--- src/rtl/btn_debounce_if.sv ---
// Signal bundle between the debouncer and its surroundings:
// the raw level comes in, and the clean level, edge pulses and press count go out.
interface btn_debounce_if;
  logic       A;
  logic       Y;
  logic       RISE;
  logic       FALL;
  logic [7:0] COUNT;

  modport master (output A, input Y, input RISE, input FALL, input COUNT);
  modport slave  (input A, output Y, output RISE, output FALL, output COUNT);
endinterface

--- src/rtl/btn_debounce.sv ---
// Push-button debouncer: two-flop synchroniser, stability-count FSM,
// registered clean level, one-cycle edge pulses and an 8-bit press counter.
module btn_debounce #(
  parameter int unsigned STABLE_CYCLES = 1000,
  parameter int unsigned CNT_W         = 16
) (
  input  logic          clk,
  input  logic          rst_n,
  btn_debounce_if.slave bus
);

  typedef enum logic [1:0] {
    STABLE_LO = 2'd0,
    WAIT_HI   = 2'd1,
    STABLE_HI = 2'd2,
    WAIT_LO   = 2'd3
  } state_e;

  localparam logic [CNT_W-1:0] CNT_ZERO = CNT_W'(0);
  localparam logic [CNT_W-1:0] CNT_ONE  = CNT_W'(1);
  localparam logic [CNT_W-1:0] CNT_LAST = CNT_W'(STABLE_CYCLES - 1);

  logic             s1_q;
  logic             s2_q;
  state_e           state_q, state_d;
  logic [CNT_W-1:0] cnt_q, cnt_d;
  logic             y_q, y_d;
  logic             rise_q, rise_d;
  logic             fall_q, fall_d;
  logic [7:0]       count_q, count_d;

  // Synchroniser and FSM/output registers; reset wins over everything.
  always_ff @(posedge clk) begin
    if (!rst_n) begin
      s1_q    <= 1'b0;
      s2_q    <= 1'b0;
      state_q <= STABLE_LO;
      cnt_q   <= CNT_ZERO;
      y_q     <= 1'b0;
      rise_q  <= 1'b0;
      fall_q  <= 1'b0;
      count_q <= 8'd0;
    end else begin
      s1_q    <= bus.A;
      s2_q    <= s1_q;
      state_q <= state_d;
      cnt_q   <= cnt_d;
      y_q     <= y_d;
      rise_q  <= rise_d;
      fall_q  <= fall_d;
      count_q <= count_d;
    end
  end

  // Next-state logic: a new level must be seen on every one of STABLE_CYCLES
  // consecutive samples; a single opposite sample abandons the change.
  always_comb begin
    state_d = state_q;
    cnt_d   = cnt_q;
    y_d     = y_q;
    rise_d  = 1'b0;
    fall_d  = 1'b0;
    count_d = count_q;
    case (state_q)
      STABLE_LO: begin
        y_d = 1'b0;
        if (s2_q) begin
          state_d = WAIT_HI;
          cnt_d   = CNT_ONE;
        end else begin
          cnt_d   = CNT_ZERO;
        end
      end
      WAIT_HI: begin
        if (!s2_q) begin
          state_d = STABLE_LO;
          cnt_d   = CNT_ZERO;
        end else if (cnt_q == CNT_LAST) begin
          state_d = STABLE_HI;
          cnt_d   = CNT_ZERO;
          y_d     = 1'b1;
          rise_d  = 1'b1;
          count_d = count_q + 8'd1;
        end else begin
          cnt_d   = cnt_q + CNT_ONE;
        end
      end
      STABLE_HI: begin
        y_d = 1'b1;
        if (!s2_q) begin
          state_d = WAIT_LO;
          cnt_d   = CNT_ONE;
        end else begin
          cnt_d   = CNT_ZERO;
        end
      end
      WAIT_LO: begin
        if (s2_q) begin
          state_d = STABLE_HI;
          cnt_d   = CNT_ZERO;
        end else if (cnt_q == CNT_LAST) begin
          state_d = STABLE_LO;
          cnt_d   = CNT_ZERO;
          y_d     = 1'b0;
          fall_d  = 1'b1;
        end else begin
          cnt_d   = cnt_q + CNT_ONE;
        end
      end
      default: begin
        state_d = STABLE_LO;
        cnt_d   = CNT_ZERO;
        y_d     = 1'b0;
      end
    endcase
  end

  assign bus.Y     = y_q;
  assign bus.RISE  = rise_q;
  assign bus.FALL  = fall_q;
  assign bus.COUNT = count_q;

endmodule
--- src/flat_wrapper.sv ---
// flat-port wrapper written by rule: the top's interface ports become plain ports
module btn_debounce_flat 
#(
  parameter int unsigned STABLE_CYCLES = 1000,
  parameter int unsigned CNT_W         = 16
)
  (clk, rst_n, bus_A, bus_Y, bus_RISE, bus_FALL, bus_COUNT);
  btn_debounce_if bus_i ();
  input  logic clk;
  input  logic rst_n;
  input wire logic [$bits(bus_i.A)-1:0] bus_A;
  output wire logic [$bits(bus_i.Y)-1:0] bus_Y;
  output wire logic [$bits(bus_i.RISE)-1:0] bus_RISE;
  output wire logic [$bits(bus_i.FALL)-1:0] bus_FALL;
  output wire logic [$bits(bus_i.COUNT)-1:0] bus_COUNT;
  assign bus_i.A = bus_A;
  assign bus_Y = bus_i.Y;
  assign bus_RISE = bus_i.RISE;
  assign bus_FALL = bus_i.FALL;
  assign bus_COUNT = bus_i.COUNT;
  btn_debounce #(.STABLE_CYCLES(STABLE_CYCLES), .CNT_W(CNT_W)) u_core (.clk(clk), .rst_n(rst_n), .bus(bus_i));
endmodule
--- config.mk ---
export PLATFORM = asap7
export DESIGN_NAME = btn_debounce_flat
export DESIGN_NICKNAME = d
export VERILOG_FILES = /design/src/rtl/btn_debounce_if.sv /design/src/rtl/btn_debounce.sv /design/src/flat_wrapper.sv
export SDC_FILE = /design/constraint.sdc
export NUM_CORES = 1
export LEC_CHECK = 0
export ABC_AREA = 1
export BUFFER_PORTS_ARGS = -buffer_cell BUFx4_ASAP7_75t_R
export CAP_MARGIN = 20
export CORE_ASPECT_RATIO = 1.25
export CORE_MARGIN = 1
export CORE_UTILIZATION = 47
export CORNER = WC
export CTS_BUF_LIST = BUFx8_ASAP7_75t_R BUFx16f_ASAP7_75t_R
export CTS_CLUSTER_SIZE = 16
export DETAILED_ROUTE_END_ITERATION = 10
export HOLD_SLACK_MARGIN = 5.0
export PLACE_DENSITY_LB_ADDON = 0.25
export SLEW_MARGIN = 20
export SYNTH_ARGS = -nofsm -noshare
export SYNTH_HDL_FRONTEND = slang
export SYNTH_SLANG_ARGS = --single-unit
--- constraint.sdc ---
# times in ps, capacitances in fF
create_clock -name clk -period 690 [get_ports clk]
set_input_delay 172.5 -clock clk [delete_from_list [all_inputs] [get_ports clk]]
set_output_delay 172.5 -clock clk [all_outputs]
set_load 1 [all_outputs]
==> flow_summary_export.csv, run 1 <==
group,metric,value,unit
outcome,status,"complete, no violations",
pwr,vdd_drop_max,751,uV
clock_tree,numCtsBuffers,5,
setup_path,critPathKind,"flip-flop to output port",
synthesis,netlist_instances,204,
floorplan,dieWidth,8.76,um
clock_tree,cts_resized,0,
setup_path,required,518,ps
sta,fin_crit,432,ps
pwr,seq_power_share,0.537,
clock_tree,cts_root_buffer,"BUFx8",
pwr,clkPwrFrac,0.435,
floorplan,start_util,0.479,
synthesis,yosys_most_used_dff,"DFFHQNx1",
sta,finalMaxSlewViolations,0,
clock_tree,post-cts-setup-buffer-count,0,
clock_tree,cts.clk_slew.worst_paths,21,ps
cells_and_area,finalNetCount,224,
grt,grt_usage,0.0521,
pwr,power_leakage,386,nW
setup_path,critPathSlowestCell,"DFFHQNx1",
sta,fmax,2320,MHz
sta,grt_setup_unrepaired,"no",
setup_path,critPathArrivalTime,259,ps
detailed_routing,top_layer,"M5",
pwr,p_switching,0.0160,mW
placed_design,gp_congestion,0.510,
synthesis,ys_seq_elements,31,
detailed_routing,num_vias,1535,
pwr,swShare,0.202,
cells_and_area,final_common_cell,"NAND2x1",
placed_design,dp_hpwl,269,um
floorplan,core_area,56.0,um2
setup_path,crit_chain,"INVx1, BUFx4",
clock_tree,hold_buffers,0,
synthesis,postSynth.asyncResetShare,0,
detailed_routing,vias_per_cell,5.40,
cells_and_area,syn2layout_area_growth,13.6,%
synthesis,ys_warn_count,1,
grt,overflow,0,
detailed_routing,m3_length,180,um
floorplan,io_pins,14,
cells_and_area,diodes,0,
sta,setup-violations-final,0,
floorplan,rows,31,
synthesis,synth_nets,207,
setup_path,crit_family,"flip-flops",
clock_tree,clock_latency,66,ps
floorplan,die_area,91.6,um2
clock_tree,cts_tree,"done",
pwr,power.density,2600,mW/mm2
grt,grt_max_degree,14,
sta,tns,0,ps
detailed_routing,first_iter_violations,16,
pwr,finalPower,0.0794,mW
sta,tightest_slew,189,ps
sta,hold_viol,0,
synthesis,synth_area_per_cell,0.132,um2
grt,grt_pass1_vias,1510,
setup_path,crit_path_start_kind,"flip-flop",
clock_tree,cts_buffer_depth,2,
sta,relSlewSlack,0.409,
cells_and_area,layout_common_cells,"NAND2x1, INVx1, DFFHQNx1, NOR2x1",
sta,skew,2.96,ps
run,maxCapViolCount,0,
detailed_routing,dr_wl_m4,13,um
setup_path,cp-end-kind,"output port",
detailed_routing,wl,337,um
sta,finalCritPeriodShare,0.626,
setup_path,critical_path.max_stage_delay,107,ps
synthesis,ys_seq_area_frac,0.337,
synthesis,syn_area,26.9,um2
synthesis,synth.distinct_cells,31,
setup_path,worst-path-buf-inv,2,
pwr,power.share.combinational,0.028,
detailed_routing,postRouteAntennaNets,0,
hold_path,hold_path_class,"flip-flop to flip-flop",
detailed_routing,m2Wirelength,132,um
pwr,p_int,0.0630,mW
clock_tree,cts_sinks,31,
grt,grt_first_pass_wirelength,618,um
cells_and_area,drive_gt1_frac,0.270,
clock_tree,htree_num_levels,2,
detailed_routing,firstDrtPassIters,2,
detailed_routing,wire_per_inst,1.19,um
setup_path,worstPathMaxFanout,5,
detailed_routing,drcViolationCount,0,
placed_design,port-buffer-count,13,
floorplan,die_y,10.5,um
cells in the mapped netlist, types with 2 or more instances:
master	instances	area share
NOR3x2	2	0.022
AO21x1	3	0.0098
XOR2x2	6	0.036
NAND2x1	36	0.12
OA21x2	3	0.011
NOR2x2	5	0.027
DFFHQNx1	31	0.34
AND2x2	7	0.023
OAI21x1	13	0.056
NAND3x1	5	0.030
AND3x1	6	0.020
INVx1	30	0.049
AOI21x1	11	0.048
OR3x1	2	0.0065
NOR2x1	19	0.062
AND3x4	8	0.061
OR2x2	2	0.0065
AND4x1	2	0.0076
state kept, by name, indices dropped and copies added (netlist names):
| register | cells |
|---|---|
| u_core.bus.FALL | 1 |
| u_core.s1_q | 1 |
| u_core.s2_q | 1 |
| u_core.cnt_q | 16 |
| u_core.bus.Y | 1 |
| u_core.bus.COUNT | 8 |
| u_core.bus.RISE | 1 |
| u_core.state_q | 2 |
final timing paths:
kind                                                  startpoint                               end  slack, ps  cells after the start
worst max-delay path            u_core.bus.COUNT[0]$_SDFFE_PN0P_                      bus_COUNT[0]        258                      2
worst min-delay path                      u_core.s1_q$_SDFF_PN0_            u_core.s2_q$_SDFF_PN0_         73                      1
worst max register to register    u_core.state_q[1]$_SDFFE_PN0P_  u_core.bus.COUNT[2]$_SDFFE_PN0P_        287                      5
worst min register to register            u_core.s1_q$_SDFF_PN0_            u_core.s2_q$_SDFF_PN0_         73                      1
power groups by stage:
stage | sequential (mW) | clock, mW | combinational, mW
floorplan | 0.0439 | 0 | 0.00176
global placement | 0.0440 | 0 | 0.00226
detailed placement | 0.0440 | 0 | 0.00227
CTS | 0.0426 | 0.0352 | 0.00227
global route | 0.0426 | 0.0363 | 0.00238
finish | 0.0426 | 0.0345 | 0.00226
kinds of logic (layout without fill, tap and decap cells):
| group | count (synthesis) | in the layout | synth area share |
|---|---|---|---|
| buf+inv | 36 | 54 | 0.0760 |
| simple gates | 99 | 99 | 0.414 |
| compound gates | 31 | 31 | 0.132 |
| xor+xnor | 7 | 7 | 0.0418 |
| flops | 31 | 31 | 0.337 |
per-layer routing:
layer  global-route usage  vias to the layer above
M4                 0.0166                        9
M2                  0.105                      820
M1                      -                      669
M7                      0                        -
M6                      0                        0
M5                 0.0204                        0
M3                  0.111                       37
through the flow:
step	setup WS (ps)	utilization	std cells	instance area [um2]	hold slack (ps)
6_report	258	0.544	284	30.5	72.7
5_1_grt	247	0.544	284	30.5	75.8
4_1_cts	256	0.544	284	30.5	73.1
3_5_place_dp	266	0.526	276	29.5	72.8
3_3_place_gp	269	0.526	276	29.5	71.9
2_1_floorplan	304	-	204	26.9	71.7
cell type report:
type	instances	area [um2]
Multi-Input combinational cell	137	15.8
Tap cell	62	1.81
Clock buffer	5	0.875
Fill cell	308	25.5
Clock inverter	3	0.146
Sequential cell	31	9.04
Timing Repair Buffer	14	1.40
Inverter	32	1.47
Note: power is estimated with default switching activity, not from simulation.
==> run 2: changes to the inputs <==
ABC_AREA = 0   (was 1)
clock period = 395 ps   (was 690 ps; I/O delays follow)
==> flow_summary_export.csv, run 2 <==
group,metric,value,unit
grt,grt_first_pass_wirelength,554,um
floorplan,dieWidth,7.82,um
cells_and_area,diodes,0,
detailed_routing,vias_per_cell,5.64,
sta,skew,2.49,ps
hold_path,hold_path_class,"input pin to flip-flop",
sta,fin_ws,-10.8,ps
detailed_routing,wl,333,um
floorplan,start_util,0.491,
cells_and_area,layout_common_cells,"BUFx2, DFFHQNx1, INVx1, AND3x1",
synthesis,synthTopCellsByArea,"DFFHQNx1, AND3x1, NAND2x1",
synthesis,synth_most_common_cell,"DFFHQNx1",
synthesis,ys_top_cells_by_count,"DFFHQNx1, INVx1, AND3x1",
grt,grt_pass1_vias,1382,
outcome,status,"finished with violations",
setup_path,crit_chain,"OR5x2, OR4x2, OR3x1, XOR2x2, AND2x4",
synthesis,synth_area_per_cell,0.135,um2
synthesis,synth_top_area_cell,"DFFHQNx1",
placed_design,dp_hpwl,246,um
synthesis,synth.distinct_cells,23,
floorplan,core_area,40.6,um2
grt,grt_max_degree,16,
cells_and_area,top_register,"u_core.cnt_q",
setup_path,crit_path_start_kind,"flip-flop",
grt,overflow,0,
pwr,power.share.combinational,0.022,
sta,fin_crit,406,ps
sta,tns,-22.8,ps
run,maxCapViolCount,0,
synthesis,syn_area,19.9,um2
cells_and_area,finalNonFillerCells,249,
detailed_routing,firstDrtPassIters,2,
sta,setup-violations-final,4,
detailed_routing,wire_per_inst,1.34,um
synthesis,yosys_most_used_dff,"DFFHQNx1",
cells_and_area,drive_gt1_frac,0.457,
setup_path,worstPathMaxFanout,2,
pwr,clkPwrFrac,0.427,
pwr,swShare,0.186,
sta,finalMaxSlewViolations,0,
cells_and_area,syn2layout_area_growth,31.0,%
detailed_routing,postRouteAntennaNets,0,
hold_path,hp-start,"bus_A",
setup_path,r2r-start,"u_core.cnt_q[0]$_SDFF_PN0_",
pwr,p_int,0.109,mW
cells_and_area,finalNetCount,201,
synthesis,ys_seq_elements,31,
detailed_routing,drcViolationCount,0,
sta,relSlewSlack,0.719,
sta,tightest_slew,89.9,ps
clock_tree,cts_root_buffer,"BUFx8",
detailed_routing,num_vias,1404,
sta,timing.hold.ws,76.1,ps
grt,grt_usage,0.0604,
pwr,power_leakage,385,nW
clock_tree,cts_buffer_depth,2,
floorplan,die_y,9.28,um
cells_and_area,design_area,26.1,um2
placed_design,place_inst,237,
pwr,power.density,5160,mW/mm2
pwr,seq_power_share,0.551,
cells_and_area,largest_reg_flops,16,
setup_path,critPathKind,"flip-flop to flip-flop",
setup_path,setup.worst_path.start,"u_core.cnt_q[0]$_SDFF_PN0_",
synthesis,netlist_instances,147,
detailed_routing,first_iter_violations,23,
synthesis,postSynth.asyncResetShare,0,
clock_tree,cts_sinks,31,
pwr,p_switching,0.0250,mW
clock_tree,htree_num_levels,2,
setup_path,cp-end-kind,"flip-flop",
floorplan,rows,26,
outcome,violations,"negative setup slack",
clock_tree,numCtsBuffers,5,
synthesis,yosys.area.top_type_share,0.454,
clock_tree,cts.clk_slew.worst_paths,20,ps
sta,fmax,2460,MHz
setup_path,required,442,ps
placed_design,gp_congestion,0.501,
synthesis,ys_warn_count,1,
synthesis,ys_seq_area_frac,0.454,
setup_path,critPathArrivalTime,453,ps
pwr,vdd_drop_max,3570,uV
sta,finalCritPeriodShare,1.03,
placed_design,place_area,24.6,um2
setup_path,critPathSlowestCell,"OR5x2",
synthesis,synth_nets,150,
clock_tree,cts_tree,"done",
sta,grt_setup_unrepaired,"yes",
floorplan,io_pins,14,
floorplan,die_area,72.5,um2
setup_path,critical_path.max_stage_delay,96,ps
pwr,finalPower,0.134,mW
clock_tree,clock_latency,65,ps
sta,hold_viol,0,
placed_design,port-buffer-count,13,
-- run 2: worst paths after layout --
path / endpoint / slack [ps] / cells after the start
setup / recovery: u_core.cnt_q[15]$_SDFF_PN0_ / -11 / 5
hold / removal: u_core.s1_q$_SDFF_PN0_ / 76 / 2
setup reg to reg: u_core.cnt_q[15]$_SDFF_PN0_ / -11 / 5
hold reg to reg: u_core.bus.COUNT[4]$_SDFFE_PN0P_ / 83 / 1
-- run 2: power groups by stage --
stage	Combinational [mW]	Sequential, mW	Clock, mW
after floorplan	0.00182	0.0764	0
after global placement	0.00265	0.0764	0
after detailed placement	0.00270	0.0764	0
after CTS	0.00290	0.0741	0.0578
after global routing	0.00303	0.0740	0.0605
final	0.00289	0.0741	0.0574
-- run 2: routing by layer --
| metal | vias up | track usage | wire length [um] |
|---|---|---|---|
| M6 | 0 | 0 | 0 |
| M7 | - | 0 | 0 |
| M5 | 0 | 0.0248 | 11 |
| M2 | 741 | 0.119 | 125 |
| M4 | 12 | 0.0259 | 24 |
| M1 | 593 | - | - |
| M3 | 58 | 0.125 | 171 |
-- run 2: critical path: cells and delay by family, from the launching register on --
kind / cells / cell delay [ps]
and+or+nand+nor: 4 / 250
xor gates and xnor gates: 1 / 53
DFF: 1 / 84
-- run 2: stage by stage --
| step | worst slack [ps] | util |
|---|---|---|
| detailed placement | -19.2 | 0.606 |
| global placement | -9.66 | 0.606 |
| CTS | -5.79 | 0.640 |
| floorplan | -43.4 | - |
| finish | -10.8 | 0.643 |
| global route | -15.0 | 0.643 |
-- run 2: final cells by class --
cell class,instances,area (um2)
fillers,222,14.5
multi-input cells,95,9.84
flip-flops and latches,31,9.04
repair buffers,48,3.99
well taps,52,1.52
clock buffers,5,0.875
inverters,17,0.758
clock inverters,1,0.0437
-- run 2: what timing repair did --
action,CTS,global route
hold buffers,0,0
setup buffers,5,2
gates resized for setup,2,3
setup endpoints to repair,7,13
pin swaps,8,4
-- run 2: cell families after synthesis --
| kind of cell | count (synthesis) | share of synthesized area |
|---|---|---|
| simple gates | 74 | 0.352 |
| flops | 31 | 0.454 |
| buf+inv | 21 | 0.0520 |
| compound gates | 12 | 0.0689 |
| xor+xnor | 9 | 0.0733 |
==> run 3: changes to the inputs <==
ABC_CLOCK_PERIOD_IN_PS = 395   (was unset)
RECOVER_POWER = 50   (was unset)
==> flow_summary_export.csv, run 3 (synthesized netlist as in run 2, its figures left out) <==
group,metric,value,unit
outcome,status,"finished with violations",
outcome,violations,"negative setup slack",
setup_path,critPathArrivalTime,453,ps
detailed_routing,wl,332,um
sta,fin_crit,406,ps
run,maxCapViolCount,0,
placed_design,dp_hpwl,246,um
placed_design,port-buffer-count,13,
sta,fin_ws,-10.8,ps
sta,grt_setup_unrepaired,"yes",
sta,tightest_slew,89.9,ps
clock_tree,htree_num_levels,2,
clock_tree,cts_root_buffer,"BUFx8",
pwr,power.density,5160,mW/mm2
cells_and_area,drive_gt1_frac,0.457,
sta,finalMaxSlewViolations,0,
cells_and_area,n_fill_cell,222,
grt,grt_max_degree,16,
cells_and_area,largest_reg_flops,16,
clock_tree,cts.clk_slew.worst_paths,20,ps
detailed_routing,first_iter_violations,23,
sta,timing.hold.ws,76.1,ps
hold_path,hold_path_class,"input pin to flip-flop",
pwr,vdd_drop_max,3570,uV
cells_and_area,finalNonFillerCells,249,
grt,grt_first_pass_wirelength,554,um
detailed_routing,wire_per_inst,1.33,um
cells_and_area,layout_common_cells,"BUFx2, DFFHQNx1, INVx1, AND3x1, NAND2x1",
clock_tree,clock_latency,65,ps
clock_tree,hold_buffers,0,
placed_design,gp_congestion,0.501,
floorplan,dieWidth,7.82,um
cells_and_area,syn2layout_area_growth,30.8,%
setup_path,crit_family,"simple AND/OR/NAND/NOR gates",
clock_tree,cts_buffer_depth,2,
setup_path,worst-path-buf-inv,0,
clock_tree,numCtsBuffers,5,
detailed_routing,vias_per_cell,5.63,
cells_and_area,final_common_cell,"BUFx2",
sta,skew,2.49,ps
clock_tree,cts_sinks,31,
cells_and_area,diodes,0,
detailed_routing,num_vias,1402,
pwr,power_leakage,384,nW
setup_path,critPathSlowestCell,"OR5x2",
detailed_routing,postRouteAntennaNets,0,
floorplan,start_util,0.491,
placed_design,place_inst,237,
placed_design,place_area,24.6,um2
setup_path,required,442,ps
sta,relSlewSlack,0.719,
setup_path,cp-end-kind,"flip-flop",
detailed_routing,firstDrtPassIters,2,
sta,setup-violations-final,4,
clock_tree,cts_tree,"done",
floorplan,io_pins,14,
sta,fmax,2460,MHz
sta,hold_viol,0,
cells_and_area,top_register,"u_core.cnt_q",
floorplan,rows,26,
setup_path,critPathKind,"flip-flop to flip-flop",
cells_and_area,design_area,26.0,um2
cells_and_area,finalNetCount,201,
grt,overflow,0,
setup_path,critical_path.max_stage_delay,96,ps
setup_path,crit_chain,"OR5x2, OR4x2, OR3x1, XOR2x2, AND2x4",
floorplan,die_area,72.5,um2
setup_path,crit_path_start_kind,"flip-flop",
detailed_routing,drcViolationCount,0,
grt,grt_pass1_vias,1382,
setup_path,worstPathMaxFanout,2,
sta,finalCritPeriodShare,1.03,
floorplan,core_area,40.6,um2
floorplan,die_y,9.28,um
grt,grt_usage,0.0604,
run 3: cell types whose count changed in the layout (fill, tap and decap cells not counted):
cell   before  now
BUFx2      31   32
BUFx4      13   12
run 3: timing repair:
| action | in CTS | in global routing |
|---|---|---|
| setup buffers | 5 | 2 |
| setup endpoints to repair | 7 | 13 |
| pin swaps | 8 | 4 |
| endpoints found under the hold margin | 0 | 0 |
| gates resized for setup | 2 | 3 |
run 3: worst paths after layout:
kind                                    startpoint                          endpoint  slack [ps]  depth (start not counted)
setup reg to reg        u_core.cnt_q[0]$_SDFF_PN0_       u_core.cnt_q[15]$_SDFF_PN0_         -11                          5
hold / removal                               bus_A            u_core.s1_q$_SDFF_PN0_          76                          2
hold reg to reg   u_core.bus.COUNT[4]$_SDFFE_PN0P_  u_core.bus.COUNT[4]$_SDFFE_PN0P_          84                          1
setup / recovery        u_core.cnt_q[0]$_SDFF_PN0_       u_core.cnt_q[15]$_SDFF_PN0_         -11                          5
run 3: layout make-up:
type	instances	area (um2)	share of cell area
sequential	31	9.04	0.347
clock inverter	1	0.0437	0.00168
multi-input combinational	95	9.84	0.378
tap	52	1.52	0.0582
clock buffer	5	0.875	0.0336
timing repair buffer	48	3.97	0.152
inverter	17	0.758	0.0291
run 3: routing by layer:
metal | track usage | part of all wire | vias up | routed length [um]
M1 | - | - | 593 | -
M2 | 0.119 | 0.38 | 740 | 125
M3 | 0.125 | 0.52 | 57 | 171
M4 | 0.0259 | 0.072 | 12 | 24
M5 | 0.0248 | 0.033 | 0 | 11
M6 | 0 | 0 | 0 | 0
M7 | 0 | 0 | - | 0
run 3: report_power, final:
part | internal [mW] | total, mW | switching, mW
combinational | 0.00120 | 0.00281 | 0.00132
clock | 0.0340 | 0.0574 | 0.0234
sequential | 0.0737 | 0.0741 | 0.000255
total | 0.109 | 0.134 | 0.0250
run 3: metrics by stage:
step                utilization  TNS (ps)  total power [mW]  setup WS [ps]
global placement          0.606     -38.1            0.0790          -9.66
detailed placement        0.606     -72.3            0.0791          -19.2
finish                    0.642     -23.5             0.134          -10.8
floorplan                     -     -57.4            0.0782          -43.4
global route              0.642     -59.4             0.137          -15.0
CTS                       0.640     -15.8             0.135          -5.79
